Note: the PDK is modified. The flow below ran on IHP SG13G2 with a modified .lib file, in which the cells' delays, pin capacitances and power were randomly rescaled. The results are therefore not those of the original IHP SG13G2. The other PDK files (.lef, .gds, wire RC) are unchanged.

[src/rtl/decryption_r2_pkg.sv]
// Shared Diffie-Hellman definitions: default widths, FSM encoding and the
// operand error classes common to the encryption and decryption stages.
package decryption_r2_pkg;

    localparam int DH_W     = 32;
    localparam int DH_EXP_W = 32;

    typedef enum logic [2:0] {
        ST_IDLE   = 3'd0,
        ST_CHECK  = 3'd1,
        ST_SQR    = 3'd2,
        ST_MUL    = 3'd3,
        ST_FINISH = 3'd4
    } dh_state_e;

    typedef enum logic [1:0] {
        ERR_NONE      = 2'd0,
        ERR_P_SMALL   = 2'd1,
        ERR_PUB_ZERO  = 2'd2,
        ERR_PUB_RANGE = 2'd3
    } dh_err_e;

endpackage

[src/rtl/decryption_r2_if.sv]
// Request/response bundle of the R2 decryption stage; the requester drives
// the master side, decryption_r2 sits on the slave side.
interface decryption_r2_if
    import decryption_r2_pkg::*;
#(
    parameter int W     = DH_W,
    parameter int EXP_W = DH_EXP_W
);
    logic             start_i;
    logic [W-1:0]     c1_i;
    logic [W-1:0]     pub_i;
    logic [EXP_W-1:0] priv_i;
    logic [W-1:0]     p_i;
    logic             busy_o;
    logic             done_dec;
    logic             err_o;
    logic [W-1:0]     k_o;
    logic [W-1:0]     r2_o;

    modport master (
        output start_i, c1_i, pub_i, priv_i, p_i,
        input  busy_o, done_dec, err_o, k_o, r2_o
    );

    modport slave (
        input  start_i, c1_i, pub_i, priv_i, p_i,
        output busy_o, done_dec, err_o, k_o, r2_o
    );
endinterface

[src/rtl/decryption_r2_mod_mul_serial.sv]
// Bit-serial interleaved modular multiplier: result = a*b mod p, MSB-first,
// one load edge plus W iteration edges, then a one-cycle done pulse.
module mod_mul_serial
    import decryption_r2_pkg::*;
#(
    parameter int W = DH_W
) (
    input  logic         clk,
    input  logic         rst,
    input  logic         start,
    input  logic [W-1:0] a,
    input  logic [W-1:0] b,
    input  logic [W-1:0] p,
    output logic         done,
    output logic [W-1:0] result
);
    localparam int CNT_W = $clog2(W + 1);

    logic [W-1:0]     a_q, a_d;
    logic [W-1:0]     b_q, b_d;
    logic [W-1:0]     p_q, p_d;
    logic [W-1:0]     acc_q, acc_d;
    logic [CNT_W-1:0] cnt_q, cnt_d;
    logic             run_q, run_d;
    logic             done_q, done_d;

    // Both reductions work on W+1 bits so 2*acc and acc+a never overflow;
    // callers guarantee acc < p and a < p.
    function automatic logic [W-1:0] mm_step(input logic [W-1:0] acc_v,
                                             input logic [W-1:0] a_v,
                                             input logic [W-1:0] p_v,
                                             input logic         m_bit);
        logic [W:0] t;
        t = {acc_v, 1'b0};
        if (t >= {1'b0, p_v}) t = t - {1'b0, p_v};
        if (m_bit)            t = t + {1'b0, a_v};
        if (t >= {1'b0, p_v}) t = t - {1'b0, p_v};
        return t[W-1:0];
    endfunction

    always_comb begin
        a_d    = a_q;
        b_d    = b_q;
        p_d    = p_q;
        acc_d  = acc_q;
        cnt_d  = cnt_q;
        run_d  = run_q;
        done_d = 1'b0;
        if (start) begin
            a_d   = a;
            b_d   = b;
            p_d   = p;
            acc_d = '0;
            cnt_d = CNT_W'(W);
            run_d = 1'b1;
        end else if (run_q) begin
            acc_d = mm_step(acc_q, a_q, p_q, b_q[W-1]);
            b_d   = {b_q[W-2:0], 1'b0};
            cnt_d = cnt_q - CNT_W'(1);
            if (cnt_q == CNT_W'(1)) begin
                run_d  = 1'b0;
                done_d = 1'b1;
            end
        end
    end

    always_ff @(posedge clk) begin
        if (rst) begin
            a_q    <= '0;
            b_q    <= '0;
            p_q    <= '0;
            acc_q  <= '0;
            cnt_q  <= '0;
            run_q  <= 1'b0;
            done_q <= 1'b0;
        end else begin
            a_q    <= a_d;
            b_q    <= b_d;
            p_q    <= p_d;
            acc_q  <= acc_d;
            cnt_q  <= cnt_d;
            run_q  <= run_d;
            done_q <= done_d;
        end
    end

    assign done   = done_q;
    assign result = acc_q;

endmodule

[src/rtl/decryption_r2.sv]
// R2 decryption: k = pub^priv mod p by constant-time square-and-multiply,
// r2 = c1 ^ k. Optional macro DEC_KEY_OUT_EN exposes k on k_o (else k_o = 0).
module decryption_r2
    import decryption_r2_pkg::*;
#(
    parameter int W     = DH_W,
    parameter int EXP_W = DH_EXP_W
) (
    input  logic           clk,
    input  logic           rst,
    decryption_r2_if.slave bus
);
    localparam int IDX_W = (EXP_W > 1) ? $clog2(EXP_W) : 1;

    dh_state_e        state_q, state_d;
    logic [W-1:0]     c1_q, c1_d;
    logic [W-1:0]     pub_q, pub_d;
    logic [W-1:0]     p_q, p_d;
    logic [EXP_W-1:0] priv_q, priv_d;
    logic [W-1:0]     acc_q, acc_d;
    logic [IDX_W-1:0] bit_q, bit_d;
    logic             err_pend_q, err_pend_d;
    logic             busy_q, busy_d;
    logic             done_q, done_d;
    logic             err_q, err_d;
    logic [W-1:0]     r2_q, r2_d;
`ifdef DEC_KEY_OUT_EN
    logic [W-1:0]     k_q, k_d;
`endif

    logic             mm_start;
    logic [W-1:0]     mm_a, mm_b;
    logic             mm_done;
    logic [W-1:0]     mm_res;

    function automatic dh_err_e check_operands(input logic [W-1:0] p_v,
                                               input logic [W-1:0] pub_v);
        if (p_v < W'(2))    return ERR_P_SMALL;
        if (pub_v == '0)    return ERR_PUB_ZERO;
        if (pub_v >= p_v)   return ERR_PUB_RANGE;
        return ERR_NONE;
    endfunction

    mod_mul_serial #(.W(W)) u_mm (
        .clk    (clk),
        .rst    (rst),
        .start  (mm_start),
        .a      (mm_a),
        .b      (mm_b),
        .p      (p_q),
        .done   (mm_done),
        .result (mm_res)
    );

    always_comb begin
        state_d    = state_q;
        c1_d       = c1_q;
        pub_d      = pub_q;
        p_d        = p_q;
        priv_d     = priv_q;
        acc_d      = acc_q;
        bit_d      = bit_q;
        err_pend_d = err_pend_q;
        busy_d     = busy_q;
        done_d     = 1'b0;
        err_d      = 1'b0;
        r2_d       = r2_q;
`ifdef DEC_KEY_OUT_EN
        k_d        = k_q;
`endif
        mm_start   = 1'b0;
        mm_a       = acc_q;
        mm_b       = acc_q;

        case (state_q)
            ST_IDLE: begin
                if (bus.start_i) begin
                    c1_d       = bus.c1_i;
                    pub_d      = bus.pub_i;
                    p_d        = bus.p_i;
                    priv_d     = bus.priv_i;
                    acc_d      = '0;
                    err_pend_d = 1'b0;
                    busy_d     = 1'b1;
                    r2_d       = '0;
`ifdef DEC_KEY_OUT_EN
                    k_d        = '0;
`endif
                    state_d    = ST_CHECK;
                end
            end
            ST_CHECK: begin
                if (check_operands(p_q, pub_q) != ERR_NONE) begin
                    err_pend_d = 1'b1;
                    state_d    = ST_FINISH;
                end else begin
                    acc_d    = W'(1);
                    bit_d    = IDX_W'(EXP_W - 1);
                    mm_start = 1'b1;
                    mm_a     = W'(1);
                    mm_b     = W'(1);
                    state_d  = ST_SQR;
                end
            end
            ST_SQR: begin
                if (mm_done) begin
                    acc_d    = mm_res;
                    mm_start = 1'b1;
                    mm_a     = pub_q;
                    mm_b     = mm_res;
                    state_d  = ST_MUL;
                end
            end
            ST_MUL: begin
                // The product is always computed; only its use depends on the key bit.
                if (mm_done) begin
                    if (priv_q[bit_q]) acc_d = mm_res;
                    if (bit_q == '0) begin
                        state_d = ST_FINISH;
                    end else begin
                        bit_d    = bit_q - IDX_W'(1);
                        mm_start = 1'b1;
                        mm_a     = acc_d;
                        mm_b     = acc_d;
                        state_d  = ST_SQR;
                    end
                end
            end
            ST_FINISH: begin
                busy_d  = 1'b0;
                done_d  = 1'b1;
                state_d = ST_IDLE;
                if (err_pend_q) begin
                    err_d = 1'b1;
                    r2_d  = '0;
`ifdef DEC_KEY_OUT_EN
                    k_d   = '0;
`endif
                end else begin
                    r2_d  = c1_q ^ acc_q;
`ifdef DEC_KEY_OUT_EN
                    k_d   = acc_q;
`endif
                end
            end
            default: state_d = ST_IDLE;
        endcase
    end

    always_ff @(posedge clk) begin
        if (rst) begin
            state_q    <= ST_IDLE;
            c1_q       <= '0;
            pub_q      <= '0;
            p_q        <= '0;
            priv_q     <= '0;
            acc_q      <= '0;
            bit_q      <= '0;
            err_pend_q <= 1'b0;
            busy_q     <= 1'b0;
            done_q     <= 1'b0;
            err_q      <= 1'b0;
            r2_q       <= '0;
`ifdef DEC_KEY_OUT_EN
            k_q        <= '0;
`endif
        end else begin
            state_q    <= state_d;
            c1_q       <= c1_d;
            pub_q      <= pub_d;
            p_q        <= p_d;
            priv_q     <= priv_d;
            acc_q      <= acc_d;
            bit_q      <= bit_d;
            err_pend_q <= err_pend_d;
            busy_q     <= busy_d;
            done_q     <= done_d;
            err_q      <= err_d;
            r2_q       <= r2_d;
`ifdef DEC_KEY_OUT_EN
            k_q        <= k_d;
`endif
        end
    end

    assign bus.busy_o   = busy_q;
    assign bus.done_dec = done_q;
    assign bus.err_o    = err_q;
    assign bus.r2_o     = r2_q;
`ifdef DEC_KEY_OUT_EN
    assign bus.k_o      = k_q;
`else
    assign bus.k_o      = '0;
`endif

endmodule

[src/flat_wrapper.sv]
// flat-port wrapper written by rule: the top's interface ports become plain ports
module decryption_r2_flat import decryption_r2_pkg::*;
#(
    parameter int W     = DH_W,
    parameter int EXP_W = DH_EXP_W
)
  (clk, rst, bus_start_i, bus_c1_i, bus_pub_i, bus_priv_i, bus_p_i, bus_busy_o, bus_done_dec, bus_err_o, bus_k_o, bus_r2_o);
  decryption_r2_if #(.W(W), .EXP_W(EXP_W)) bus_i ();
  input  logic clk;
  input  logic rst;
  input wire logic [$bits(bus_i.start_i)-1:0] bus_start_i;
  input wire logic [$bits(bus_i.c1_i)-1:0] bus_c1_i;
  input wire logic [$bits(bus_i.pub_i)-1:0] bus_pub_i;
  input wire logic [$bits(bus_i.priv_i)-1:0] bus_priv_i;
  input wire logic [$bits(bus_i.p_i)-1:0] bus_p_i;
  output wire logic [$bits(bus_i.busy_o)-1:0] bus_busy_o;
  output wire logic [$bits(bus_i.done_dec)-1:0] bus_done_dec;
  output wire logic [$bits(bus_i.err_o)-1:0] bus_err_o;
  output wire logic [$bits(bus_i.k_o)-1:0] bus_k_o;
  output wire logic [$bits(bus_i.r2_o)-1:0] bus_r2_o;
  assign bus_i.start_i = bus_start_i;
  assign bus_i.c1_i = bus_c1_i;
  assign bus_i.pub_i = bus_pub_i;
  assign bus_i.priv_i = bus_priv_i;
  assign bus_i.p_i = bus_p_i;
  assign bus_busy_o = bus_i.busy_o;
  assign bus_done_dec = bus_i.done_dec;
  assign bus_err_o = bus_i.err_o;
  assign bus_k_o = bus_i.k_o;
  assign bus_r2_o = bus_i.r2_o;
  decryption_r2 #(.W(W), .EXP_W(EXP_W)) u_core (.clk(clk), .rst(rst), .bus(bus_i));
endmodule
[config.mk]
export PLATFORM = ihp-sg13g2
export DESIGN_NAME = decryption_r2_flat
export DESIGN_NICKNAME = d
export VERILOG_FILES = /design/src/rtl/decryption_r2_pkg.sv /design/src/rtl/decryption_r2_if.sv /design/src/rtl/decryption_r2_mod_mul_serial.sv /design/src/rtl/decryption_r2.sv /design/src/flat_wrapper.sv
export SDC_FILE = /design/constraint.sdc
export NUM_CORES = 1
export LEC_CHECK = 0
export BUFFER_PORTS_ARGS = -buffer_cell sg13g2_buf_2
export CAP_MARGIN = 20
export CORE_MARGIN = 24
export CORE_UTILIZATION = 35
export CTS_BUF_LIST = sg13g2_buf_8 sg13g2_buf_16
export DETAILED_ROUTE_END_ITERATION = 8
export LIB_FILES = /design/modified/sg13g2_stdcell_typ_1p20V_25C.lib
export SYNTH_ARGS = -nofsm -noshare
export SYNTH_HDL_FRONTEND = slang
export SYNTH_SLANG_ARGS = --single-unit
export TNS_END_PERCENT = 100
[constraint.sdc]
create_clock -name clk -period 11.95 [get_ports clk]
set_clock_uncertainty 0.1 [all_clocks]
set_input_delay 2.39 -clock clk [delete_from_list [all_inputs] [get_ports clk]]
set_output_delay 2.39 -clock clk [all_outputs]
set_load 0.03 [all_outputs]
[ihp-sg13g2_excerpts/config.mk]
# From ihp-sg13g2/config.mk (excerpt)
# A value set with ?= is a default, which the design's own settings replace.
export DONT_USE_CELLS += \
sg13g2_lgcp_1 \
sg13g2_sighold \
sg13g2_slgcp_1 \
sg13g2_dfrbp_2
export CORE_MARGIN ?= 17.5
export PLACE_DENSITY ?= 0.65
export MIN_ROUTING_LAYER    ?= Metal2
export MAX_ROUTING_LAYER    ?= Metal5
[ihp-sg13g2_excerpts/tech.lef]
# From ihp-sg13g2/lef/sg13g2_tech.lef (excerpt)
LAYER Metal2
  TYPE ROUTING ;
  DIRECTION VERTICAL ;
  PITCH 0.48 ;
  WIDTH 0.20 ;
END Metal2
LAYER Metal3
  TYPE ROUTING ;
  DIRECTION HORIZONTAL ;
  PITCH 0.42 ;
  WIDTH 0.20 ;
END Metal3
LAYER Metal4
  TYPE ROUTING ;
  DIRECTION VERTICAL ;
  PITCH 0.48 ;
  WIDTH 0.20 ;
END Metal4
LAYER Metal5
  TYPE ROUTING ;
  DIRECTION HORIZONTAL ;
  PITCH 0.42 ;
  WIDTH 0.20 ;
END Metal5
# From ihp-sg13g2/lef/sg13g2_stdcell.lef (excerpt)
SITE CoreSite
  CLASS CORE ;
  SIZE 0.48 BY 3.78 ;
END CoreSite
[ihp-sg13g2_excerpts/setRC.tcl]
# From ihp-sg13g2/setRC.tcl (excerpt)
# kohm/um and pF/um, for estimates until the routed wires are extracted.
set_layer_rc -layer Metal2 -resistance 2.53519E-03 -capacitance 1.69121E-04
set_layer_rc -layer Metal3 -resistance 1.54329E-03 -capacitance 1.82832E-04
set_layer_rc -layer Metal4 -resistance 6.31424E-04 -capacitance 1.66454E-04
set_layer_rc -layer Metal5 -resistance 6.84051E-04 -capacitance 8.57431E-05
set_wire_rc -signal -resistance 2.07259E-03 -capacitance 1.73072E-04
set_wire_rc -clock -resistance 2.48603E-03 -capacitance 1.44812E-04
[ihp-sg13g2_excerpts/modified/cells.lib]
/* modified .lib: these are not the original PDK's values */
/* Excerpt of the modified library that the flow read. It holds, for a selection of cell families,
   the type with the most instances after synthesis (run 1). It also covers part of the worst setup
   path after layout (run 1). Some of that path's arcs have their delay table, with only the index
   points near the path's slews and loads. Where several tables fit an arc's edges, the slowest sets
   its delay; tables that set no delay on this path are left out. The other tables are samples, cut
   to their first index points. Everything else is left out. */
/* /design/modified/sg13g2_stdcell_typ_1p20V_25C.lib (modified) */
library (sg13g2_stdcell_typ_1p20V_25C) {
  delay_model : table_lookup;
  capacitive_load_unit (1,pf);
  leakage_power_unit : "1pW";
  time_unit : "1ns";
  voltage_unit : "1V";
  input_threshold_pct_fall : 50;
  input_threshold_pct_rise : 50;
  nom_voltage : 1.2;
  output_threshold_pct_fall : 50;
  output_threshold_pct_rise : 50;
  slew_lower_threshold_pct_fall : 20;
  slew_lower_threshold_pct_rise : 20;
  slew_upper_threshold_pct_fall : 80;
  slew_upper_threshold_pct_rise : 80;
  power_lut_template (POWER_7x7ds1) {
    variable_1 : input_transition_time;
    variable_2 : total_output_net_capacitance;
  }
  lu_table_template (TIMING_DELAY_7x7ds1) {
    variable_1 : input_net_transition;
    variable_2 : total_output_net_capacitance;
  }
  power_lut_template (passive_POWER_7x1ds1) {
    variable_1 : input_transition_time;
  }
  cell (sg13g2_a21oi_1) {
    area : 9.072;
    cell_leakage_power : 97.3055;
    pin (Y) {
      direction : "output";
      function : "!((A1*A2)+B1)";
      internal_power () {
        related_pin : "B1";
        rise_power (POWER_7x7ds1) {
          index_1 ("0.0186, 0.0966");
          index_2 ("0.001, 0.0234");
          values ( \
            "0.00182997, 0.00219508", \
            "0.00178146, 0.00199201" \
          );
        }
      }
    }
    pin (A1) {
      direction : "input";
      capacitance : 0.00319476;
    }
    pin (A2) {
      direction : "input";
      capacitance : 0.00323246;
    }
    pin (B1) {
      direction : "input";
      capacitance : 0.00305099;
    }
  }
  cell (sg13g2_a221oi_1) {
    area : 14.5152;
    pin (Y) {
      direction : "output";
      function : "!((A1*A2)+(B1*B2)+C1)";
      timing () {
        related_pin : "A2";
        timing_sense : negative_unate;
        timing_type : combinational;
        when : "(A1 * B1 * !B2 * !C1)";
        cell_rise (TIMING_DELAY_7x7ds1) {
          index_1 ("0.3294, 0.6408");
          index_2 ("0.039, 0.0648");
          values ( \
            "0.649124, 0.91518", \
            "0.741607, 1.01465" \
          );
        }
      }
    }
    pin (A1) {
      direction : "input";
      capacitance : 0.00314454;
    }
    pin (A2) {
      direction : "input";
      capacitance : 0.00318262;
    }
    pin (B1) {
      direction : "input";
      capacitance : 0.0031;
    }
    pin (B2) {
      direction : "input";
      capacitance : 0.00320183;
    }
    pin (C1) {
      direction : "input";
      capacitance : 0.00302725;
    }
  }
  cell (sg13g2_and2_1) {
    area : 9.072;
    cell_leakage_power : 196.782;
    pin (X) {
      direction : "output";
      function : "(A*B)";
      timing () {
        related_pin : "A";
        timing_sense : positive_unate;
        timing_type : combinational;
        cell_rise (TIMING_DELAY_7x7ds1) {
          index_1 ("0.0186, 0.0966, 0.174");
          index_2 ("0.001, 0.0234");
          values ( \
            "0.0762421, 0.155344", \
            "0.11326, 0.193482", \
            "0.137553, 0.218724" \
          );
        }
      }
    }
    pin (A) {
      direction : "input";
      capacitance : 0.00251713;
    }
    pin (B) {
      direction : "input";
      capacitance : 0.00251076;
    }
  }
  cell (sg13g2_buf_1) {
    area : 7.2576;
    cell_leakage_power : 177.61;
    pin (X) {
      direction : "output";
      function : "A";
      timing () {
        related_pin : "A";
        timing_sense : positive_unate;
        timing_type : combinational;
        cell_fall (TIMING_DELAY_7x7ds1) {
          index_1 ("0.0186, 0.0966, 0.174, 0.3294");
          index_2 ("0.001, 0.0234, 0.039");
          values ( \
            "0.0437396, 0.0895495, 0.118502", \
            "0.0709495, 0.117973, 0.146981", \
            "0.0874994, 0.135675, 0.164773", \
            "0.110162, 0.161509, 0.190528" \
          );
        }
      }
    }
    pin (A) {
      direction : "input";
      capacitance : 0.00278397;
    }
  }
  cell (sg13g2_dfrbpq_1) {
    area : 48.9888;
    cell_leakage_power : 816.826;
    pin (Q) {
      direction : "output";
      function : "IQ";
      timing () {
        related_pin : "CLK";
        timing_sense : non_unate;
        timing_type : rising_edge;
        cell_rise (TIMING_DELAY_7x7ds1) {
          index_1 ("0.0186, 0.0966");
          index_2 ("0.039, 0.0648, 0.108");
          values ( \
            "0.362875, 0.461337, 0.625109", \
            "0.415294, 0.513265, 0.677146" \
          );
        }
      }
    }
    pin (CLK) {
      direction : "input";
      capacitance : 0.00276968;
      internal_power () {
        rise_power (passive_POWER_7x1ds1) {
          index_1 ("0.0186, 0.0966, 0.174");
          values ( \
            "0.0109363, 0.0105539, 0.01058" \
          );
        }
      }
    }
    pin (D) {
      direction : "input";
      capacitance : 0.00141962;
    }
    pin (RESET_B) {
      direction : "input";
      capacitance : 0.00508666;
    }
    ff (IQ,IQN) {
      clear : "RESET_B'";
      clocked_on : "CLK";
      next_state : "D";
    }
  }
  cell (sg13g2_inv_1) {
    area : 5.4432;
    cell_leakage_power : 90.0946;
    pin (Y) {
      direction : "output";
      function : "!(A)";
      timing () {
        related_pin : "A";
        timing_sense : negative_unate;
        timing_type : combinational;
        cell_rise (TIMING_DELAY_7x7ds1) {
          index_1 ("0.0186, 0.0966, 0.174");
          index_2 ("0.001, 0.0234");
          values ( \
            "0.0265285, 0.109517", \
            "0.0513851, 0.164319", \
            "0.0638025, 0.207729" \
          );
        }
      }
    }
    pin (A) {
      direction : "input";
      capacitance : 0.00332624;
    }
  }
  cell (sg13g2_mux2_1) {
    area : 18.144;
    cell_leakage_power : 214.315;
    pin (X) {
      direction : "output";
      function : "(!S*A0)+(S*A1)";
    }
    pin (A0) {
      direction : "input";
      capacitance : 0.00328105;
    }
    pin (A1) {
      direction : "input";
      capacitance : 0.00340384;
    }
    pin (S) {
      direction : "input";
      capacitance : 0.00595937;
    }
  }
  cell (sg13g2_mux2_2) {
    area : 19.9584;
    pin (X) {
      direction : "output";
      function : "(!S*A0)+(S*A1)";
      timing () {
        related_pin : "S";
        timing_sense : negative_unate;
        timing_type : combinational;
        when : "(A0 * !A1)";
        cell_fall (TIMING_DELAY_7x7ds1) {
          index_1 ("0.0966, 0.174, 0.3294");
          index_2 ("0.001, 0.0468, 0.078");
          values ( \
            "0.220381, 0.310266, 0.353403", \
            "0.244671, 0.334335, 0.377663", \
            "0.279603, 0.369216, 0.412327" \
          );
        }
      }
    }
    pin (A0) {
      direction : "input";
      capacitance : 0.00327105;
    }
    pin (A1) {
      direction : "input";
      capacitance : 0.00339282;
    }
    pin (S) {
      direction : "input";
      capacitance : 0.00594977;
    }
  }
  cell (sg13g2_nand2_1) {
    area : 7.2576;
    cell_leakage_power : 67.4338;
    pin (Y) {
      direction : "output";
      function : "!(A*B)";
      internal_power () {
        related_pin : "B";
        rise_power (POWER_7x7ds1) {
          index_1 ("0.0186, 0.0966");
          index_2 ("0.001, 0.0234");
          values ( \
            "0.00260868, 0.00280599", \
            "0.00240467, 0.00262394" \
          );
        }
      }
    }
    pin (A) {
      direction : "input";
      capacitance : 0.00294365;
    }
    pin (B) {
      direction : "input";
      capacitance : 0.00303768;
    }
  }
  cell (sg13g2_nand4_1) {
    area : 10.8864;
    pin (Y) {
      direction : "output";
      function : "!(A*B*C*D)";
      timing () {
        related_pin : "B";
        timing_sense : negative_unate;
        timing_type : combinational;
        cell_fall (TIMING_DELAY_7x7ds1) {
          index_1 ("0.0186, 0.0966");
          index_2 ("0.0234, 0.039");
          values ( \
            "0.311497, 0.464415", \
            "0.351531, 0.505199" \
          );
        }
      }
    }
    pin (A) {
      direction : "input";
      capacitance : 0.00292845;
    }
    pin (B) {
      direction : "input";
      capacitance : 0.00307055;
    }
    pin (C) {
      direction : "input";
      capacitance : 0.00308965;
    }
    pin (D) {
      direction : "input";
      capacitance : 0.00305933;
    }
  }
  cell (sg13g2_nor2_1) {
    area : 7.2576;
    cell_leakage_power : 72.1434;
    pin (Y) {
      direction : "output";
      function : "!(A+B)";
    }
    pin (A) {
      direction : "input";
      capacitance : 0.00291905;
    }
    pin (B) {
      direction : "input";
      capacitance : 0.0028023;
    }
  }
  cell (sg13g2_nor2b_1) {
    area : 9.072;
    pin (Y) {
      direction : "output";
      function : "!(A+!B_N)";
      timing () {
        related_pin : "B_N";
        timing_sense : positive_unate;
        timing_type : combinational;
        cell_rise (TIMING_DELAY_7x7ds1) {
          index_1 ("0.174, 0.3294, 0.6408");
          index_2 ("0.001, 0.0234, 0.039");
          values ( \
            "0.184134, 0.375153, 0.505708", \
            "0.228607, 0.42078, 0.551639", \
            "0.289533, 0.48623, 0.616557" \
          );
        }
      }
    }
    pin (A) {
      direction : "input";
      capacitance : 0.00280654;
    }
    pin (B_N) {
      direction : "input";
      capacitance : 0.00217529;
    }
  }
  cell (sg13g2_o21ai_1) {
    area : 9.072;
    cell_leakage_power : 110.177;
    pin (Y) {
      direction : "output";
      function : "!((A1+A2)*B1)";
      timing () {
        related_pin : "A2";
        timing_sense : negative_unate;
        timing_type : combinational;
        cell_rise (TIMING_DELAY_7x7ds1) {
          index_1 ("0.0966, 0.174, 0.3294");
          index_2 ("0.001, 0.0234, 0.039, 0.0648");
          values ( \
            "0.0940502, 0.269631, 0.384896, 0.57481", \
            "0.11614, 0.306871, 0.422604, 0.61256", \
            "0.148009, 0.376096, 0.49865, 0.691235" \
          );
        }
      }
    }
    pin (A1) {
      direction : "input";
      capacitance : 0.00340527;
    }
    pin (A2) {
      direction : "input";
      capacitance : 0.00337401;
    }
    pin (B1) {
      direction : "input";
      capacitance : 0.00324173;
    }
  }
  cell (sg13g2_or2_1) {
    area : 9.072;
    cell_leakage_power : 155.108;
    pin (X) {
      direction : "output";
      function : "(A+B)";
      timing () {
        related_pin : "A";
        timing_sense : positive_unate;
        timing_type : combinational;
        cell_rise (TIMING_DELAY_7x7ds1) {
          index_1 ("0.0186, 0.0966");
          index_2 ("0.001, 0.0234, 0.039");
          values ( \
            "0.052421, 0.113777, 0.15417", \
            "0.0869833, 0.148826, 0.189268" \
          );
        }
      }
    }
    pin (A) {
      direction : "input";
      capacitance : 0.00318469;
    }
    pin (B) {
      direction : "input";
      capacitance : 0.00296328;
    }
  }
  cell (sg13g2_tiehi) {
    area : 7.2576;
    cell_leakage_power : 77.2279;
    pin (L_HI) {
      direction : "output";
      function : "1";
    }
  }
  cell (sg13g2_xnor2_1) {
    area : 14.5152;
    cell_leakage_power : 212.296;
    pin (Y) {
      direction : "output";
      function : "!(A^B)";
    }
    pin (A) {
      direction : "input";
      capacitance : 0.0069148;
    }
    pin (B) {
      direction : "input";
      capacitance : 0.00625862;
    }
  }
  cell (sg13g2_xor2_1) {
    area : 14.5152;
    pin (X) {
      direction : "output";
      function : "(A^B)";
      timing () {
        related_pin : "B";
        timing_sense : positive_unate;
        timing_type : combinational;
        when : "!A";
        cell_fall (TIMING_DELAY_7x7ds1) {
          index_1 ("0.0186, 0.0966, 0.174");
          index_2 ("0.001, 0.0234");
          values ( \
            "0.0744873, 0.130526", \
            "0.103204, 0.160571", \
            "0.122758, 0.181569" \
          );
        }
      }
    }
    pin (A) {
      direction : "input";
      capacitance : 0.00706668;
    }
    pin (B) {
      direction : "input";
      capacitance : 0.0063168;
    }
  }
}
The following results are with the modified .lib, not the original.
[Word level (Yosys, flattened, before mapping)]
Cells that the tools add are included.
Storage, ports and cells
  register bits: 340
  logic and storage cells: 130
  input port bits: 131
  output and inout port bits: 67
Cells by class
  add/subtract/negate cells: 5
  eq/ne operators: 11
  bitwise logic cells: 3
  reductions and logical operators: 18
  $lt $le $gt $ge: 5
  muxes and demuxes: 68
Operators with widths (count)
  $mux W32: 12
  $mux W33: 6
  $pmux W32 S3: 2
  $pmux W32 S4: 1
  $ge A33 B32 Y1: 2
  $pmux W32 S2: 1
  $add A33 B32 Y33: 1
  $sub A33 B32 Y33: 1
  $ge A32 B32 Y1: 1
  $logic_not A32 Y1: 1
  $lt A32 B2 Y1 const B: 1
  $sub A32 B32 Y32: 1
  $xor A32 B32 Y32: 1
  $mux W1: 23
  $mux W3: 5
  $mux W5: 3
  $mux W2: 7
  $mux W6: 2
  $pmux W3 S4: 1
  $ne A2 B2 Y1 const B: 5
  $pmux W5 S2: 1
  $reduce_bool A2 Y1: 5
  $reduce_and A3 Y1: 3
  $eq A3 B2 Y1 const B: 2
  18 further kinds: 22

[Logic depth before layout (Yosys ltp)]
Gate-level depths: netlist (run 1).
  depth after elaboration: 22
  mapped depth: 42
  gate-level depth less buffers: 27

[Cells and area by module]
A second synthesis (run 1) with hierarchy kept.
Second synthesis, totals
  cell total of the unflattened synthesis: 3578
  area total of the unflattened synthesis: 47293.6 µm²
Modules (own cells, without submodules)
  mod_mul_serial: times used 1, cells each 2160, sequential area each 6662.5 µm², area an instance 26576.2 µm²
  decryption_r2: times used 1, cells each 1418, sequential area each 9993.7 µm², area an instance 20717.4 µm²

[Least setup slack after synthesis (run 1)]
OpenSTA, ideal clock, no wires.
  kind: reg-to-reg
  start: reg u_core.u_mm.p_q[8]
  end: reg u_core.u_mm.acc_q[29] (netlist: u_core.u_mm.result[29])
  clock period less this slack: 5.570 ns
  required time: 11.669 ns
  setup slack: 6.380 ns
  setup time: 0.181 ns
  buffers on the path: 6
  data arrival time: 5.288 ns
  stages on the path, launching flop included: 34
  path through: dfrbpq_1 -> buf_16 -> nor2b_2 -> nor4_2 -> a221oi_1 -> buf_4 -> nor4_1 -> a221oi_1 -> a221oi_1 -> a21oi_2 -> xnor2_1 -> o21ai_1 -> and4_1 -> buf_4 -> nor4_1 -> nor4_2 -> nand3_1 -> a221oi_1 -> buf_2 -> nor3_2 -> o21ai_1 -> a21oi_2 -> o21ai_1 -> mux2_2 -> xor2_1 -> a21oi_1 -> o21ai_1 -> nand4_1 -> buf_4 -> a21o_2 -> buf_8 -> nor4_2 -> xnor2_1 -> a21oi_1
On the way
  longest elaborated chain between the ends: 10
  elaborated cells on any way between the ends: 12
  classes of those cells: 3 x add/sub; 2 x order compare; 7 x mux
Ends and longest elaborated chain
  start, declared: line decryption_r2_mod_mul_serial.sv:21  | logic [W-1:0] p_q, p_d;
  start signal, assigned: line decryption_r2_mod_mul_serial.sv:79  | p_q <= p_d;
  $sub A33 B32 Y33 or $ge A33 B32 Y1 (tied branches): line decryption_r2_mod_mul_serial.sv:35  | if (t >= {1'b0, p_v}) t = t - {1'b0, p_v};
  $mux W33: line decryption_r2_mod_mul_serial.sv:35
  $mux W33: line decryption_r2_mod_mul_serial.sv:56  | end else if (run_q) begin
  $mux W33: line decryption_r2_mod_mul_serial.sv:49  | if (start) begin
  $add A33 B32 Y33: line decryption_r2_mod_mul_serial.sv:36  | if (m_bit) t = t + {1'b0, a_v};
  $mux W33: line decryption_r2_mod_mul_serial.sv:36
  $mux W33: line decryption_r2_mod_mul_serial.sv:56
  $mux W33: line decryption_r2_mod_mul_serial.sv:49
  $sub A32 B32 Y32 or $ge A33 B32 Y1 (tied branches): line decryption_r2_mod_mul_serial.sv:37  | if (t >= {1'b0, p_v}) t = t - {1'b0, p_v};
  $mux W32 *: line decryption_r2_mod_mul_serial.sv:37
  end signal, assigned: line decryption_r2_mod_mul_serial.sv:72  | acc_q <= '0;
  end signal, assigned: line decryption_r2_mod_mul_serial.sv:80  | acc_q <= acc_d;
  end, declared: line decryption_r2_mod_mul_serial.sv:22  | logic [W-1:0] acc_q, acc_d;
Every way passes the cells marked *; elsewhere a longest branch is shown, timed or not. The select of a mux whose other input is x is not followed.
A chain may end at the register's enable or synchronous reset.

[Worst setup path after layout (run 1)]
  start: reg u_core.u_mm.acc_q[21] (netlist: u_core.u_mm.result[21])
  end: reg u_core.u_mm.acc_q[25] (netlist: u_core.u_mm.result[25])
On the way
  longest elaborated chain between the ends: 10
  elaborated cells on any way between the ends: 12
  classes of those cells: 3 x add/sub; 2 x order compare; 7 x mux
Ends and longest elaborated chain (line)
  $sub A33 B32 Y33 or $ge A33 B32 Y1 (tied branches): decryption_r2_mod_mul_serial.sv:35
  $mux W33 *: decryption_r2_mod_mul_serial.sv:35
  $mux W33 *: decryption_r2_mod_mul_serial.sv:56
  $mux W33 *: decryption_r2_mod_mul_serial.sv:49
  $add A33 B32 Y33: decryption_r2_mod_mul_serial.sv:36
  $mux W33 *: decryption_r2_mod_mul_serial.sv:36
  $mux W33 *: decryption_r2_mod_mul_serial.sv:56
  $mux W33 *: decryption_r2_mod_mul_serial.sv:49
  $sub A32 B32 Y32 or $ge A33 B32 Y1 (tied branches): decryption_r2_mod_mul_serial.sv:37
  $mux W32 *: decryption_r2_mod_mul_serial.sv:37
Marks and branches as above.

[Use of the excerpt's cells after synthesis (run 1)]
Cells by type
  nand2_1: count 497, total area 3607.0 µm²
  a21oi_1: count 398, total area 3610.7 µm²
  dfrbpq_1: count 340, total area 16656.2 µm²
  buf_1: count 329, total area 2387.8 µm²
  nor2_1: count 289, total area 2097.4 µm²
  o21ai_1: count 218, total area 1977.7 µm²
  xnor2_1: count 128, total area 1857.9 µm²
  inv_1: count 94, total area 511.7 µm²
  nor2b_1: count 89, total area 807.4 µm²
  a221oi_1: count 82, total area 1190.2 µm²
  xor2_1: count 69, total area 1001.5 µm²
  and2_1: count 61, total area 553.4 µm²
  mux2_1: count 60, total area 1088.6 µm²
  nand4_1: count 36, total area 391.9 µm²
  or2_1: count 32, total area 290.3 µm²
  mux2_2: count 1, total area 20.0 µm²
  tiehi: count 1, total area 7.3 µm²
  other types (27): count 725, total area 8285.8 µm²
  all cells: count 3449, total area 46342.8 µm²

[Worst setup path after layout (run 1), arc by arc]
Extracted parasitics: loads include the wires, and delays are computed at the effective capacitance, not at the whole load.
Start of the path
  kind: reg-to-reg
  clock arrival at the launching flip-flop: 0.2439 ns
Arcs
  dfrbpq_1: timing arc CLK -> Q, transitions rise -> rise, wire delay to the input 0.0000 ns, slew at the input 0.0220 ns, load capacitance 0.0478 pF, cell delay 0.3981 ns, output arrival 0.6420 ns
  nor2b_1: timing arc B_N -> Y, transitions rise -> rise, wire delay to the input 0.0008 ns, slew at the input 0.2718 ns, load capacitance 0.0227 pF, cell delay 0.3980 ns, output arrival 1.0408 ns
  a221oi_1: timing arc C1 -> Y, transitions rise -> fall, wire delay to the input 0.0003 ns, slew at the input 0.3061 ns, load capacitance 0.0038 pF, cell delay 0.1109 ns, output arrival 1.1519 ns
  o21ai_1: timing arc A2 -> Y, transitions fall -> rise, wire delay to the input 0.0000 ns, slew at the input 0.1194 ns, load capacitance 0.0094 pF, cell delay 0.1679 ns, output arrival 1.3198 ns
  a22oi_1: timing arc B1 -> Y, transitions rise -> fall, wire delay to the input 0.0002 ns, slew at the input 0.1432 ns, load capacitance 0.0094 pF, cell delay 0.1370 ns, output arrival 1.4570 ns
  o21ai_1: timing arc A2 -> Y, transitions fall -> rise, wire delay to the input 0.0002 ns, slew at the input 0.1031 ns, load capacitance 0.0490 pF, cell delay 0.4606 ns, output arrival 1.9178 ns
  a22oi_1: timing arc A2 -> Y, transitions rise -> fall, wire delay to the input 0.0016 ns, slew at the input 0.5342 ns, load capacitance 0.0293 pF, cell delay 0.4158 ns, output arrival 2.3352 ns
  buf_1: timing arc A -> X, transitions fall -> fall, wire delay to the input 0.0006 ns, slew at the input 0.2937 ns, load capacitance 0.0318 pF, cell delay 0.1708 ns, output arrival 2.5066 ns
  buf_1: timing arc A -> X, transitions fall -> fall, wire delay to the input 0.0006 ns, slew at the input 0.0883 ns, load capacitance 0.0233 pF, cell delay 0.1146 ns, output arrival 2.6218 ns
  buf_1: timing arc A -> X, transitions fall -> fall, wire delay to the input 0.0003 ns, slew at the input 0.0656 ns, load capacitance 0.0278 pF, cell delay 0.1147 ns, output arrival 2.7368 ns
  o21ai_1: timing arc A1 -> Y, transitions fall -> rise, wire delay to the input 0.0002 ns, slew at the input 0.0766 ns, load capacitance 0.0091 pF, cell delay 0.1560 ns, output arrival 2.8930 ns
  nand3_1: timing arc B -> Y, transitions rise -> fall, wire delay to the input 0.0001 ns, slew at the input 0.1461 ns, load capacitance 0.0224 pF, cell delay 0.2949 ns, output arrival 3.1880 ns
  [8 not listed]
  a21oi_2: timing arc A2 -> Y, transitions rise -> fall, wire delay to the input 0.0001 ns, slew at the input 0.1812 ns, load capacitance 0.0145 pF, cell delay 0.1449 ns, output arrival 5.5847 ns
  o21ai_1: timing arc A1 -> Y, transitions fall -> rise, wire delay to the input 0.0001 ns, slew at the input 0.0888 ns, load capacitance 0.0186 pF, cell delay 0.2338 ns, output arrival 5.8187 ns
  mux2_2: timing arc S -> X, transitions rise -> fall, wire delay to the input 0.0001 ns, slew at the input 0.2334 ns, load capacitance 0.0072 pF, cell delay 0.2701 ns, output arrival 6.0889 ns
  xor2_1: timing arc B -> X, transitions fall -> rise, wire delay to the input 0.0001 ns, slew at the input 0.0488 ns, load capacitance 0.0263 pF, cell delay 0.1953 ns, output arrival 6.2843 ns
  a21oi_1: timing arc A2 -> Y, transitions rise -> fall, wire delay to the input 0.0003 ns, slew at the input 0.2313 ns, load capacitance 0.0064 pF, cell delay 0.1538 ns, output arrival 6.4383 ns
  o21ai_1: timing arc B1 -> Y, transitions fall -> rise, wire delay to the input 0.0001 ns, slew at the input 0.0929 ns, load capacitance 0.0043 pF, cell delay 0.0676 ns, output arrival 6.5060 ns
  nand4_1: timing arc B -> Y, transitions rise -> fall, wire delay to the input 0.0000 ns, slew at the input 0.0910 ns, load capacitance 0.0273 pF, cell delay 0.3869 ns, output arrival 6.8929 ns
  a221oi_1: timing arc A2 -> Y, transitions fall -> rise, wire delay to the input 0.0006 ns, slew at the input 0.4004 ns, load capacitance 0.0473 pF, cell delay 0.7557 ns, output arrival 7.6492 ns
  buf_1: timing arc A -> X, transitions rise -> rise, wire delay to the input 0.0004 ns, slew at the input 0.7522 ns, load capacitance 0.0590 pF, cell delay 0.2969 ns, output arrival 7.9465 ns
  o21ai_1: timing arc A2 -> Y, transitions rise -> fall, wire delay to the input 0.0019 ns, slew at the input 0.2048 ns, load capacitance 0.0106 pF, cell delay 0.1427 ns, output arrival 8.0911 ns
  xor2_1: timing arc B -> X, transitions fall -> fall, wire delay to the input 0.0002 ns, slew at the input 0.1047 ns, load capacitance 0.0072 pF, cell delay 0.1212 ns, output arrival 8.2125 ns
  a21oi_2: timing arc A2 -> Y, transitions fall -> rise, wire delay to the input 0.0000 ns, slew at the input 0.0759 ns, load capacitance 0.0026 pF, cell delay 0.0889 ns, output arrival 8.3015 ns
End of the path
  data arrival time: 8.3015 ns
  required time: 11.9200 ns
  setup slack: 3.6185 ns

The following results are with the modified .lib, not the original.
==> results of run 1 <==
==> cell type report <==
class / count / area (sq um) / share of cell area (%)
sequential: 340 / 16660 / 32.16
multi-input combinational: 2596 / 25730 / 49.68
timing repair buffer: 447 / 3544 / 6.843
clock buffer: 58 / 2609 / 5.038
inverter: 98 / 547.9 / 1.058
tie: 372 / 2700 / 5.213
==> cells by family (layout without fill, tap and decap cells) <==
logic type	after synthesis	in the layout	synth area share (%)
other	2	372	0.03132
xor gates and xnor gates	197	197	6.170
and+or+nand+nor	1439	1439	26.71
buffers and inverters	511	603	8.515
AOI/OAI and AO/OA	890	890	19.50
muxes	70	70	3.132
DFF	340	340	35.94
==> synth_stat cells, types with 65 or more instances <==
| cell | count |
|---|---|
| nand3_1 | 72 |
| nand2_1 | 497 |
| nor2_1 | 289 |
| dfrbpq_1 | 340 |
| a21o_1 | 65 |
| o21ai_1 | 218 |
| nor2b_1 | 89 |
| xnor2_1 | 128 |
| inv_1 | 94 |
| a221oi_1 | 82 |
| nor3_1 | 91 |
| a22oi_1 | 112 |
| a21oi_1 | 398 |
| nand2b_1 | 107 |
| buf_1 | 329 |
| xor2_1 | 69 |
==> stage by stage <==
| stage | util (%) | setup WS (ns) | instance area [sq um] |
|---|---|---|---|
| floorplan | - | 6.380 | 49030 |
| global placement | 37.64 | 4.139 | 49180 |
| detailed placement | 37.64 | 3.871 | 49180 |
| CTS | 39.64 | 3.850 | 51790 |
| global route | 39.64 | 2.840 | 51790 |
| finish | 39.64 | 3.619 | 51790 |
==> state kept, by name (all words and copies together), names as in the netlist <==
register / flops
u_core.p_q: 32
u_core.u_mm.run_q: 1
u_core.c1_q: 32
u_core.bus.err_o: 1
u_core.acc_q: 32
u_core.u_mm.result: 32
u_core.pub_q: 32
u_core.u_mm.b_q: 32
u_core.u_mm.cnt_q: 6
u_core.u_mm.done: 1
u_core.u_mm.a_q: 32
u_core.state_q: 3
u_core.bit_q: 5
u_core.bus.busy_o: 1
u_core.bus.done_dec: 1
u_core.err_pend_q: 1
u_core.bus.r2_o: 32
u_core.u_mm.p_q: 32
u_core.priv_q: 32
==> power by group through the flow <==
stage	clock network (mW)	logic [mW]	registers [mW]
3_5_place_dp	0	1.43	1.73
6_report	0.990	1.47	1.72
3_3_place_gp	0	1.43	1.73
4_1_cts	0.989	1.44	1.72
2_1_floorplan	0	1.18	1.69
5_1_grt	1.03	1.61	1.73
==> how the worst max path moves through the flow <==
stage               cells past startpoint                                   to  slack (ns)
floorplan                              33  u_core.u_mm.result[29]$_SDFFE_PP0P_        6.38
global placement                       31  u_core.u_mm.result[19]$_SDFFE_PP0P_        4.14
detailed placement                     32   u_core.u_mm.result[9]$_SDFFE_PP0P_        3.87
CTS                                    32   u_core.u_mm.result[9]$_SDFFE_PP0P_        3.85
global route                           32   u_core.u_mm.result[9]$_SDFFE_PP0P_        2.84
finish                                 31  u_core.u_mm.result[25]$_SDFFE_PP0P_        3.62
==> per-layer routing <==
layer	vias to the layer above	wire (microns)	global-route usage (%)
Metal1	12548	-	-
Metal2	11412	59040	21.29
Metal3	804	49850	13.37
Metal4	10	6144	0.4489
Metal5	-	59	0
==> worst register-to-register path, delay by kind of cell, from the launching register on <==
kind	cells	stage delay (ns)
compound gates	19	4.79
xor+xnor	2	0.32
buf+inv	4	0.70
flops	1	0.40
mux	1	0.27
simple gates	5	1.59
==> summary.md, run 1 <==
| Metric | Value |
|---|---|
| Clk buf depth | 3 |
| Lkg Pwr | 6775 nW |
| Pwr per Cell Area | 80.63 nW/um^2 |
| Row cnt | 95 |
| Nets | 4038 |
| Detailed-placement wirelength estimate | 94330 microns |
| Critical path's top delay family | compound AO/OA/AOI/OAI gates |
| Pin count of the biggest net entering global routing | 9 |
| Min-delay src | u_core.u_mm.p_q[31]$_SDFFE_PP0P_ |
| Worst-path clk slew | 0.02 ns |
| Synth-to-Final Area Change | 11.74% |
| Bufs and invs on worst path | 4 |
| Antenna violations before repair | 0 |
| Final WL | 115100 microns |
| First-pass GRT wire length | 173200 microns |
| Worst R2R Path Depth | 31 |
| Clock Sink Count | 340 |
| Pins over their slew limit | 0 |
| Port Buffers | 165 |
| Sequential share of power | 41.2% |
| Fillers | 8373 |
| Hold crit path type | flop to flop |
| Routability Congestion | 0.5441 |
| Crit Reg-Reg Startpoint | u_core.u_mm.result[21]$_SDFFE_PP0P_ |
| Hold Crit Depth | 2 |
| Switching pwr | 1.414 mW |
| Yosys top cell area share | 35.94% |
| Reg2reg end | u_core.u_mm.result[25]$_SDFFE_PP0P_ |
| Post-CTS Setup Bufs | 0 |
| Clock network fraction of design power | 23.7% |
| Final min period | 8.331 ns |
| Min Hold Slack | 0.2991 ns |
| CTS Buf Count | 52 |
| Synth area leaders | dfrbpq_1 36%, a21oi_1 7.8%, nand2_1 7.8% |
| Drt via density | 6.334 |
| Post-CTS sizing | 0 |
| GRT Util Overall | 8.576% |
| Vias in the first global route | 24156 |
| CP startpoint | u_core.u_mm.result[21]$_SDFFE_PP0P_ |
| Root Buffer | buf_16 |
| Placed cell count | 3853 |
| Syn Area/Cell | 13.44 sq um |
| Crit Path Max Fanout | 8 |
| Die Ht | 411.9 microns |
| Worst path max stage delay | 0.76 ns |
| Comb pwr share | 35.1% |
| Final hold violation count | 0 |
| # DRC | 0 |
| Main flop type after synthesis | dfrbpq_1 |
| Total of flip-flops plus latches after synthesis | 340 |
| Unrepaired setup endpoints after global routing | false |
| Worst slew pin tran | 1.013 ns |
| Final Non-Filler Cells | 3911 |
| Pins over their fanout limit | 0 |
| Final setup vio count | 0 |
| Detailed Route Iter0 Violations | 1523 |
| Fraction of the yosys area taken by sequential cells | 35.94% |
| TritonCTS clock tree | done |
| TritonRoute pass-1 iters | 5 |
| WL per Instance | 29.43 microns |
| Tap cells | 0 |
| Ant. Diodes | 0 |
| Core ar. | 130700 sq um |
| Number of max-cap violations | 0 |
| Net Sw Frac | 33.87% |
| Die footprint | 169700 sq um |
| Starting Density | 35.47% |
| Peak supply drop | 4.430 mV |
| Die X | 411.9 microns |
| Syn Std Cell Area | 46350 sq um |
| Internal | 2.755 mW |
| Later-pin clock latency in the skew report | 0.24 ns |
| Setup crit end kind | flop |
| Hold Path End | u_core.u_mm.p_q[31]$_SDFFE_PP0P_ |
| Post-synthesis cell type count | 44 |
| Total Negative Setup Slacks | 0 ns |
| Status | complete, no violations |
| Critical path class | flop to flop |
| Cell taking the most area after synthesis | dfrbpq_1 |
| Share of cells above drive strength 1 | 7.031% |
| Ys Warns | 1 |
| Commonest non-fill, non-tap cell in the layout | nand2_1 |
| Rel. slew slack | 59.59% |
| Reg2reg setup slack | 3.62 ns |
| Most frequent cells in the layout | 497 x nand2_1, 398 x a21oi_1, 340 x dfrbpq_1, 340 x tiehi, 289 x nor2_1 |
| Syn Inst Count | 3449 |
| Arr. time, crit path | 8.30 ns |
| CTS H-tree depth | 3 |
| GRT overflow | 0 |
| Vias | 24774 |
| CP required | 11.92 ns |
| Crit-path slowest cell | a221oi_1 |
| CTS Hold Bufs | 0 |
| F_max | 0.1200 GHz |
| CP Launch Type | flop |
| Final Power | 4.176 mW |
| Tcrit/Tclk final | 69.72% |
| Antenna viol nets, final | 0 |
| IO Pins | 198 |
| Cell mode on critical path | o21ai_1 |
(Power assumes the default switching activity.)
==> run 2, diff against run 1 <==
Clock period 11.95 ns to 8.5 ns, I/O delays scaled along.
The following results are with the modified .lib, not the original.
==> run 2 against run 1 <==
Net effect: critical path depth rose by 1; non-clock buffer count rose by 6; register-to-register slack got worse by 2.8 ns; utilization barely moved; wire length down 0.23%; worst setup slack lost 2.8 ns; power is 41% higher; die area did not move; first-iteration DRC count rose by 3.7%; clock power rose by 40%; critical endpoint is now u_core.u_mm.result[9]$_SDFFE_PP0P_.
==> summary.md, run 2 (synthesized netlist as in run 1, its figures left out) <==
| Metric | Value |
|---|---|
| Rel. slew slack | 57.78% (was 59.59%) |
| Net Sw Frac | 34.01% (was 33.87%) |
| Sequential share of power | 41.1% (was 41.2%) |
| Vias in the first global route | 24143 (was 24156) |
| Root Buffer | buf_16 (unchanged) |
| Cell mode on critical path | o21ai_1 (unchanged) |
| Peak supply drop | 4.029 mV (was 4.430 mV) |
| Starting Density | 35.47% (unchanged) |
| TritonRoute pass-1 iters | 5 (unchanged) |
| Drt via density | 6.343 (was 6.334) |
| Reg2reg setup slack | 0.79 ns (was 3.62 ns) |
| Unrepaired setup endpoints after global routing | false (unchanged) |
| Worst-path clk slew | 0.02 ns (about the same) |
| Internal | 3.876 mW (was 2.755 mW) |
| Crit Reg-Reg Startpoint | u_core.u_mm.result[21]$_SDFFE_PP0P_ (unchanged) |
| Later-pin clock latency in the skew report | 0.25 ns (was 0.24 ns) |
| Most frequent cells in the layout | 497 x nand2_1, 398 x a21oi_1, 340 x dfrbpq_1, 340 x tiehi, 289 x nor2_1 (unchanged) |
| Clk buf depth | 3 (unchanged) |
| Antenna violations before repair | 0 (unchanged) |
| Vias | 24845 (was 24774) |
| GRT overflow | 0 (unchanged) |
| Worst R2R Path Depth | 32 (was 31) |
| Nets | 4044 (was 4038) |
| Hold crit path type | flop to flop (unchanged) |
| Switching pwr | 2.001 mW (was 1.414 mW) |
| Reg2reg end | u_core.u_mm.result[9]$_SDFFE_PP0P_ (was u_core.u_mm.result[25]$_SDFFE_PP0P_) |
| Comb pwr share | 35.2% (was 35.1%) |
| Clock network fraction of design power | 23.7% (about the same) |
| Status | complete, no violations (unchanged) |
| Clock Sink Count | 340 (unchanged) |
| WL per Instance | 29.32 microns (was 29.43 microns) |
| First-pass GRT wire length | 171900 microns (was 173200 microns) |
| Detailed Route Iter0 Violations | 1579 (was 1523) |
| Setup crit end kind | flop (unchanged) |
| IO Pins | 198 (unchanged) |
| Post-CTS sizing | 0 (unchanged) |
| Critical path class | flop to flop (unchanged) |
| Die footprint | 169700 sq um (unchanged) |
| Row cnt | 95 (unchanged) |
| Total Negative Setup Slacks | 0 ns (unchanged) |
| Die X | 411.9 microns (unchanged) |
| Synth-to-Final Area Change | 11.84% (was 11.74%) |
| Routability Congestion | 0.5381 (was 0.5441) |
| Pins over their fanout limit | 0 (unchanged) |
| Antenna viol nets, final | 0 (unchanged) |
| Lkg Pwr | 6757 nW (was 6775 nW) |
| Port Buffers | 165 (unchanged) |
| Pin count of the biggest net entering global routing | 9 (unchanged) |
| # DRC | 0 (unchanged) |
| Arr. time, crit path | 7.66 ns (was 8.30 ns) |
| Ant. Diodes | 0 (unchanged) |
| CTS Buf Count | 52 (unchanged) |
| Critical path's top delay family | compound AO/OA/AOI/OAI gates (unchanged) |
| Pins over their slew limit | 0 (unchanged) |
| Pwr per Cell Area | 113.5 nW/um^2 (was 80.63 nW/um^2) |
| TritonCTS clock tree | done (unchanged) |
| Critical path depth | 32 (was 31) |
| CTS H-tree depth | 3 (unchanged) |
| CP endpoint | u_core.u_mm.result[9]$_SDFFE_PP0P_ (was u_core.u_mm.result[25]$_SDFFE_PP0P_) |
| Final min period | 7.712 ns (was 8.331 ns) |
| Detailed-placement wirelength estimate | 94440 microns (was 94330 microns) |
| Tcrit/Tclk final | 90.73% (was 69.72%) |
| Commonest non-fill, non-tap cell in the layout | nand2_1 (unchanged) |
| Tap cells | 0 (unchanged) |
| Share of cells above drive strength 1 | 7.072% (was 7.031%) |
| Core ar. | 130700 sq um (unchanged) |
| CP startpoint | u_core.u_mm.result[21]$_SDFFE_PP0P_ (unchanged) |
| Bufs and invs on worst path | 5 (was 4) |
| Worst path max stage delay | 0.48 ns (was 0.76 ns) |
| Final hold violation count | 0 (unchanged) |
| CP required | 8.45 ns (was 11.92 ns) |
| Number of max-cap violations | 0 (unchanged) |
| Final setup vio count | 0 (unchanged) |
| Crit Path Max Fanout | 8 (unchanged) |
| Metal3 wire len | 49530 microns (was 49850 microns) |
| Metal4 wire len | 5049 microns (was 6144 microns) |
| Crit-path slowest cell | o21ai_1 (was a221oi_1) |
| Worst slew pin tran | 1.059 ns (was 1.013 ns) |
| CP Launch Type | flop (unchanged) |
| F_max | 0.1297 GHz (was 0.1200 GHz) |
| Die Ht | 411.9 microns (unchanged) |
| Metal2 WL | 60220 microns (was 59040 microns) |
| Final Power | 5.884 mW (was 4.176 mW) |
| Final WL | 114800 microns (was 115100 microns) |
| GRT Util Overall | 8.514% (was 8.576%) |
[run 2: worst min-delay path by stage]
| stage | from | endpoint | cells past startpoint |
|---|---|---|---|
| final | u_core.u_mm.p_q[3]$_SDFFE_PP0P_ | u_core.u_mm.p_q[3]$_SDFFE_PP0P_ | 2 |
| after global placement | u_core.u_mm.p_q[3]$_SDFFE_PP0P_ | u_core.u_mm.p_q[3]$_SDFFE_PP0P_ | 2 |
| after CTS | u_core.u_mm.p_q[3]$_SDFFE_PP0P_ | u_core.u_mm.p_q[3]$_SDFFE_PP0P_ | 2 |
| after floorplan | u_core.err_pend_q$_SDFFE_PP0P_ | u_core.bus.err_o$_SDFF_PP0_ | 1 |
| after detailed placement | u_core.u_mm.p_q[3]$_SDFFE_PP0P_ | u_core.u_mm.p_q[3]$_SDFFE_PP0P_ | 2 |
| after global routing | u_core.priv_q[23]$_SDFFE_PP0P_ | u_core.priv_q[23]$_SDFFE_PP0P_ | 2 |
[run 2: tightest hold or removal path: stages (launching register included)]
cell      delay [ns]
dfrbpq_1        0.24
nand2_1         0.05
a21oi_1         0.06
[run 2: metrics by stage]
stage	hold WS, ns	area, sq um	utilization [%]	setup WS (ns)	cells
global placement	0.2913	49180	37.64	0.9575	3853
floorplan	0.2571	49030	-	2.930	3819
finish	0.2983	51830	39.67	0.7881	3917
CTS	0.2995	51790	39.64	0.5921	3911
global route	0.3314	51830	39.67	0.1618	3917
detailed placement	0.2917	49180	37.64	0.6380	3853
[run 2: repair_timing]
action / in CTS / in global routing
setup endpoints to repair: 0 / 13
setup buffers: 0 / 6
hold buffers: 0 / 0
[run 2: cell type report]
type / instances / area, sq um
Fill cell: 8395 / 78820
Multi-Input combinational cell: 2596 / 25730
Sequential cell: 340 / 16660
Timing Repair Buffer: 453 / 3591
Tie cell: 372 / 2700
Clock buffer: 58 / 2609
Inverter: 98 / 547.9
[run 2: layer usage]
layer / track usage, % / part of all wire [%] / up-vias
Metal5: 0 / 0.035 / -
Metal4: 0.3336 / 4.4 / 6
Metal3: 13.22 / 43 / 738
Metal2: 21.31 / 52 / 11503
Metal1: - / - / 12598
[run 2: power by group through the flow]
stage / clock (mW) / combinational (mW) / sequential, mW
floorplan: 0 / 1.66 / 2.37
global placement: 0 / 2.00 / 2.43
detailed placement: 0 / 2.03 / 2.43
CTS: 1.39 / 2.04 / 2.42
global route: 1.45 / 2.26 / 2.43
finish: 1.39 / 2.07 / 2.42
==> run 3, diff against run 2 <==
Settings changed: ABC_AREA set to 1, CTS_CLUSTER_SIZE set to 4.
The following results are with the modified .lib, not the original.
==> run 3 against run 2 <==
Net effect: the run now ends with fanout limit unresolved; wire length is 0.90% lower; highest routed layer unchanged; critical endpoint is now u_core.u_mm.result[5]$_SDFFE_PP0P_; first-iteration DRC count is 12% higher; area after synthesis is 4.9% lower; global-route usage is 0.49 points higher; critical path type unchanged; via count is 3.2% lower; sequential share of layout area is 0.32 points lower; critical path depth is 25 higher; flip-flop and latch count stayed put.
==> summary.md, run 3 <==
| Metric | Value |
|---|---|
| TritonCTS clock tree | done (unchanged) |
| Worst-path clk slew | 0.02 ns (about the same) |
| Tap cells | 0 (unchanged) |
| Hold crit path type | flop to flop (unchanged) |
| F_max | 0.1289 GHz (was 0.1297 GHz) |
| Cell mode on critical path | nand2_2 (was o21ai_1) |
| Unrepaired setup endpoints after global routing | false (unchanged) |
| Drt via density | 5.952 (was 6.343) |
| Final min period | 7.758 ns (was 7.712 ns) |
| WL per Instance | 28.16 microns (was 29.32 microns) |
| Vias | 24052 (was 24845) |
| Routability Congestion | 0.5487 (was 0.5381) |
| Worst path max stage delay | 0.39 ns (was 0.48 ns) |
| Clock Sink Count | 340 (unchanged) |
| Yosys top cell area share | 37.77% (was 35.94%) |
| Critical path's top delay family | simple AND/OR/NAND/NOR gates (was compound AO/OA/AOI/OAI gates) |
| Crit Path Max Fanout | 8 (unchanged) |
| Synth-to-Final Area Change | 18.76% (was 11.84%) |
| TritonRoute pass-1 iters | 5 (unchanged) |
| Nets | 4163 (was 4044) |
| Root Buffer | buf_16 (unchanged) |
| Crit-path slowest cell | dfrbpq_1 (was o21ai_1) |
| Syn Area/Cell | 12.88 sq um (was 13.44 sq um) |
| Port Buffers | 165 (unchanged) |
| Total of flip-flops plus latches after synthesis | 340 (unchanged) |
| Detailed-placement wirelength estimate | 93770 microns (was 94440 microns) |
| Critical path depth | 57 (was 32) |
| # DRC | 0 (unchanged) |
| CTS H-tree depth | 4 (was 3) |
| CP Launch Type | flop (unchanged) |
| Final hold violation count | 0 (unchanged) |
| Placement Cell Area | 47170 sq um (was 49180 sq um) |
| Die Ht | 403.0 microns (was 411.9 microns) |
| Pins over their fanout limit | 1 (was 0) |
| Ys Warns | 1 (unchanged) |
| Row cnt | 93 (was 95) |
| Commonest non-fill, non-tap cell in the layout | nand2_1 (unchanged) |
| Tcrit/Tclk final | 91.27% (was 90.73%) |
| Detailed Route Iter0 Violations | 1767 (was 1579) |
| Worst R2R Path Depth | 57 (was 32) |
| Starting Density | 35.36% (was 35.47%) |
| Commonest cells post-synth | 459 x nand2_1, 452 x a21oi_1, 410 x o21ai_1 (was 497 x nand2_1, 398 x a21oi_1, 340 x dfrbpq_1) |
| Main flop type after synthesis | dfrbpq_1 (unchanged) |
| Hold Crit Depth | 1 (was 2) |
| Die footprint | 162400 sq um (was 169700 sq um) |
| Bufs and invs on worst path | 4 (was 5) |
| Synth area leaders | dfrbpq_1 38%, a21oi_1 9.3%, o21ai_1 8.4% (was dfrbpq_1 36%, a21oi_1 7.8%, nand2_1 7.8%) |
| Setup crit end kind | flop (unchanged) |
| Total Negative Setup Slacks | 0 ns (unchanged) |
| Fillers | 7823 (was 8395) |
| Die X | 403.0 microns (was 411.9 microns) |
| Later-pin clock latency in the skew report | 0.29 ns (was 0.25 ns) |
| GRT Util Overall | 9.001% (was 8.514%) |
| Most frequent cells in the layout | 459 x nand2_1, 452 x a21oi_1, 410 x o21ai_1 (was 497 x nand2_1, 398 x a21oi_1, 340 x dfrbpq_1, 340 x tiehi, 289 x nor2_1) |
| Syn Std Cell Area | 44100 sq um (was 46350 sq um) |
| Min Hold Slack | 0.2932 ns (was 0.2983 ns) |
| Final setup vio count | 0 (unchanged) |
| CP required | 8.51 ns (was 8.45 ns) |
| Antenna violations before repair | 0 (unchanged) |
| Critical path class | flop to flop (unchanged) |
| Syn Inst Count | 3423 (was 3449) |
| Arr. time, crit path | 7.76 ns (was 7.66 ns) |
| GRT overflow | 0 (unchanged) |
| CTS Buf Count | 102 (was 52) |
| Post-synthesis cell type count | 40 (was 44) |
| Clk buf depth | 3 (unchanged) |
| Pins over their slew limit | 0 (unchanged) |
| Rel. slew slack | 68.35% (was 57.78%) |
| Antenna viol nets, final | 0 (unchanged) |
| First-pass GRT wire length | 169100 microns (was 171900 microns) |
| Share of cells above drive strength 1 | 13.81% (was 7.072%) |
| Ant. Diodes | 0 (unchanged) |
| Pin count of the biggest net entering global routing | 17 (was 9) |
| Fraction of the yosys area taken by sequential cells | 37.77% (was 35.94%) |
| Cell taking the most area after synthesis | dfrbpq_1 (unchanged) |
| Final WL | 113800 microns (was 114800 microns) |
| Vias in the first global route | 23650 (was 24143) |
| Worst slew pin tran | 0.7936 ns (was 1.059 ns) |
| Failing checks | fanout limit |
| Core ar. | 124700 sq um (was 130700 sq um) |
| Number of max-cap violations | 0 (unchanged) |
| Most common cell in the synthesized netlist | nand2_1 (unchanged) |
| Status | finished, violations left (was complete, no violations) |
| Cell area after layout | 52370 sq um (was 51830 sq um) |
| IO Pins | 198 (unchanged) |
## run 3: changes by cell type after synthesis, moves of 54 or more
cell / delta
inv_1: +274
nor2b_1: -67
buf_1: -99
a221oi_1: -54
nand2_2: +108
nand2b_1: -56
o21ai_1: +192
a21oi_1: +54
mux2_1: -60
nor3_1: -65
nand3_1: +79
## run 3: worst reg2reg max path: cells and delay by family, from the launching register on
family	cells	stage delay [ns]
simple gates	48	5.53
xor+xnor	1	0.09
compound gates	4	0.71
buf+inv	4	0.72
flops	1	0.39
## run 3: logic make-up (layout without fill, tap and decap cells)
group / count (synthesis) / count (layout) / synth area share, %
AO/OA/AOI/OAI: 1050 / 1050 / 23.16
XOR/XNOR: 129 / 129 / 4.246
buffers and inverters: 718 / 966 / 12.48
flip-flops: 340 / 340 / 37.77
other: 2 / 372 / 0.03292
AND/OR/NAND/NOR: 1184 / 1184 / 22.31
## run 3: repair_timing
item                       4_1_cts  5_1_grt
hold buffers                     0        0
setup buffers                    0        6
gates resized for setup          0        7
setup endpoints to repair        0       32
## run 3: metal layers
metal   routed length, microns  track usage [%]  vias to the layer above
Metal1                       -                -                    12291
Metal2                   55980            21.50                    10948
Metal3                   51620            14.87                      792
Metal4                    6004           0.2807                       21
Metal5                     197                0                        -
## run 3: per-stage QoR
stage               utilization, %  setup WS [ns]  std cells
detailed placement           37.82         0.6566       3922
finish                       42.00         0.7419       4041
CTS                          41.93         0.5701       4035
floorplan                        -          2.575       3793
global route                 42.00       0.003913       4041
global placement             37.82         0.7921       3922
## run 3: path summary, 6_finish.rpt
check                                       end  slack, ns                           startpoint
max          u_core.u_mm.result[5]$_SDFFE_PP0P_       0.74  u_core.u_mm.result[17]$_SDFFE_PP0P_
min                 u_core.bus.err_o$_SDFF_PP0_       0.29       u_core.err_pend_q$_SDFFE_PP0P_
max reg2reg  u_core.u_mm.result[5]$_SDFFE_PP0P_       0.74  u_core.u_mm.result[17]$_SDFFE_PP0P_
min reg2reg         u_core.bus.err_o$_SDFF_PP0_       0.29       u_core.err_pend_q$_SDFFE_PP0P_
## run 3: layout make-up
class	count	area, sq um	share of cell area [%]
inverters	434	2587	4.940
multi-input cells	2363	21950	41.91
flip-flops and latches	340	16660	31.81
clock buffers	113	5126	9.787
repair buffers	419	3349	6.396
tie cells	372	2700	5.155
Power of run 3 is not shown: default switching activity piles up to over one toggle a cycle in this logic, so the estimate is an artifact.
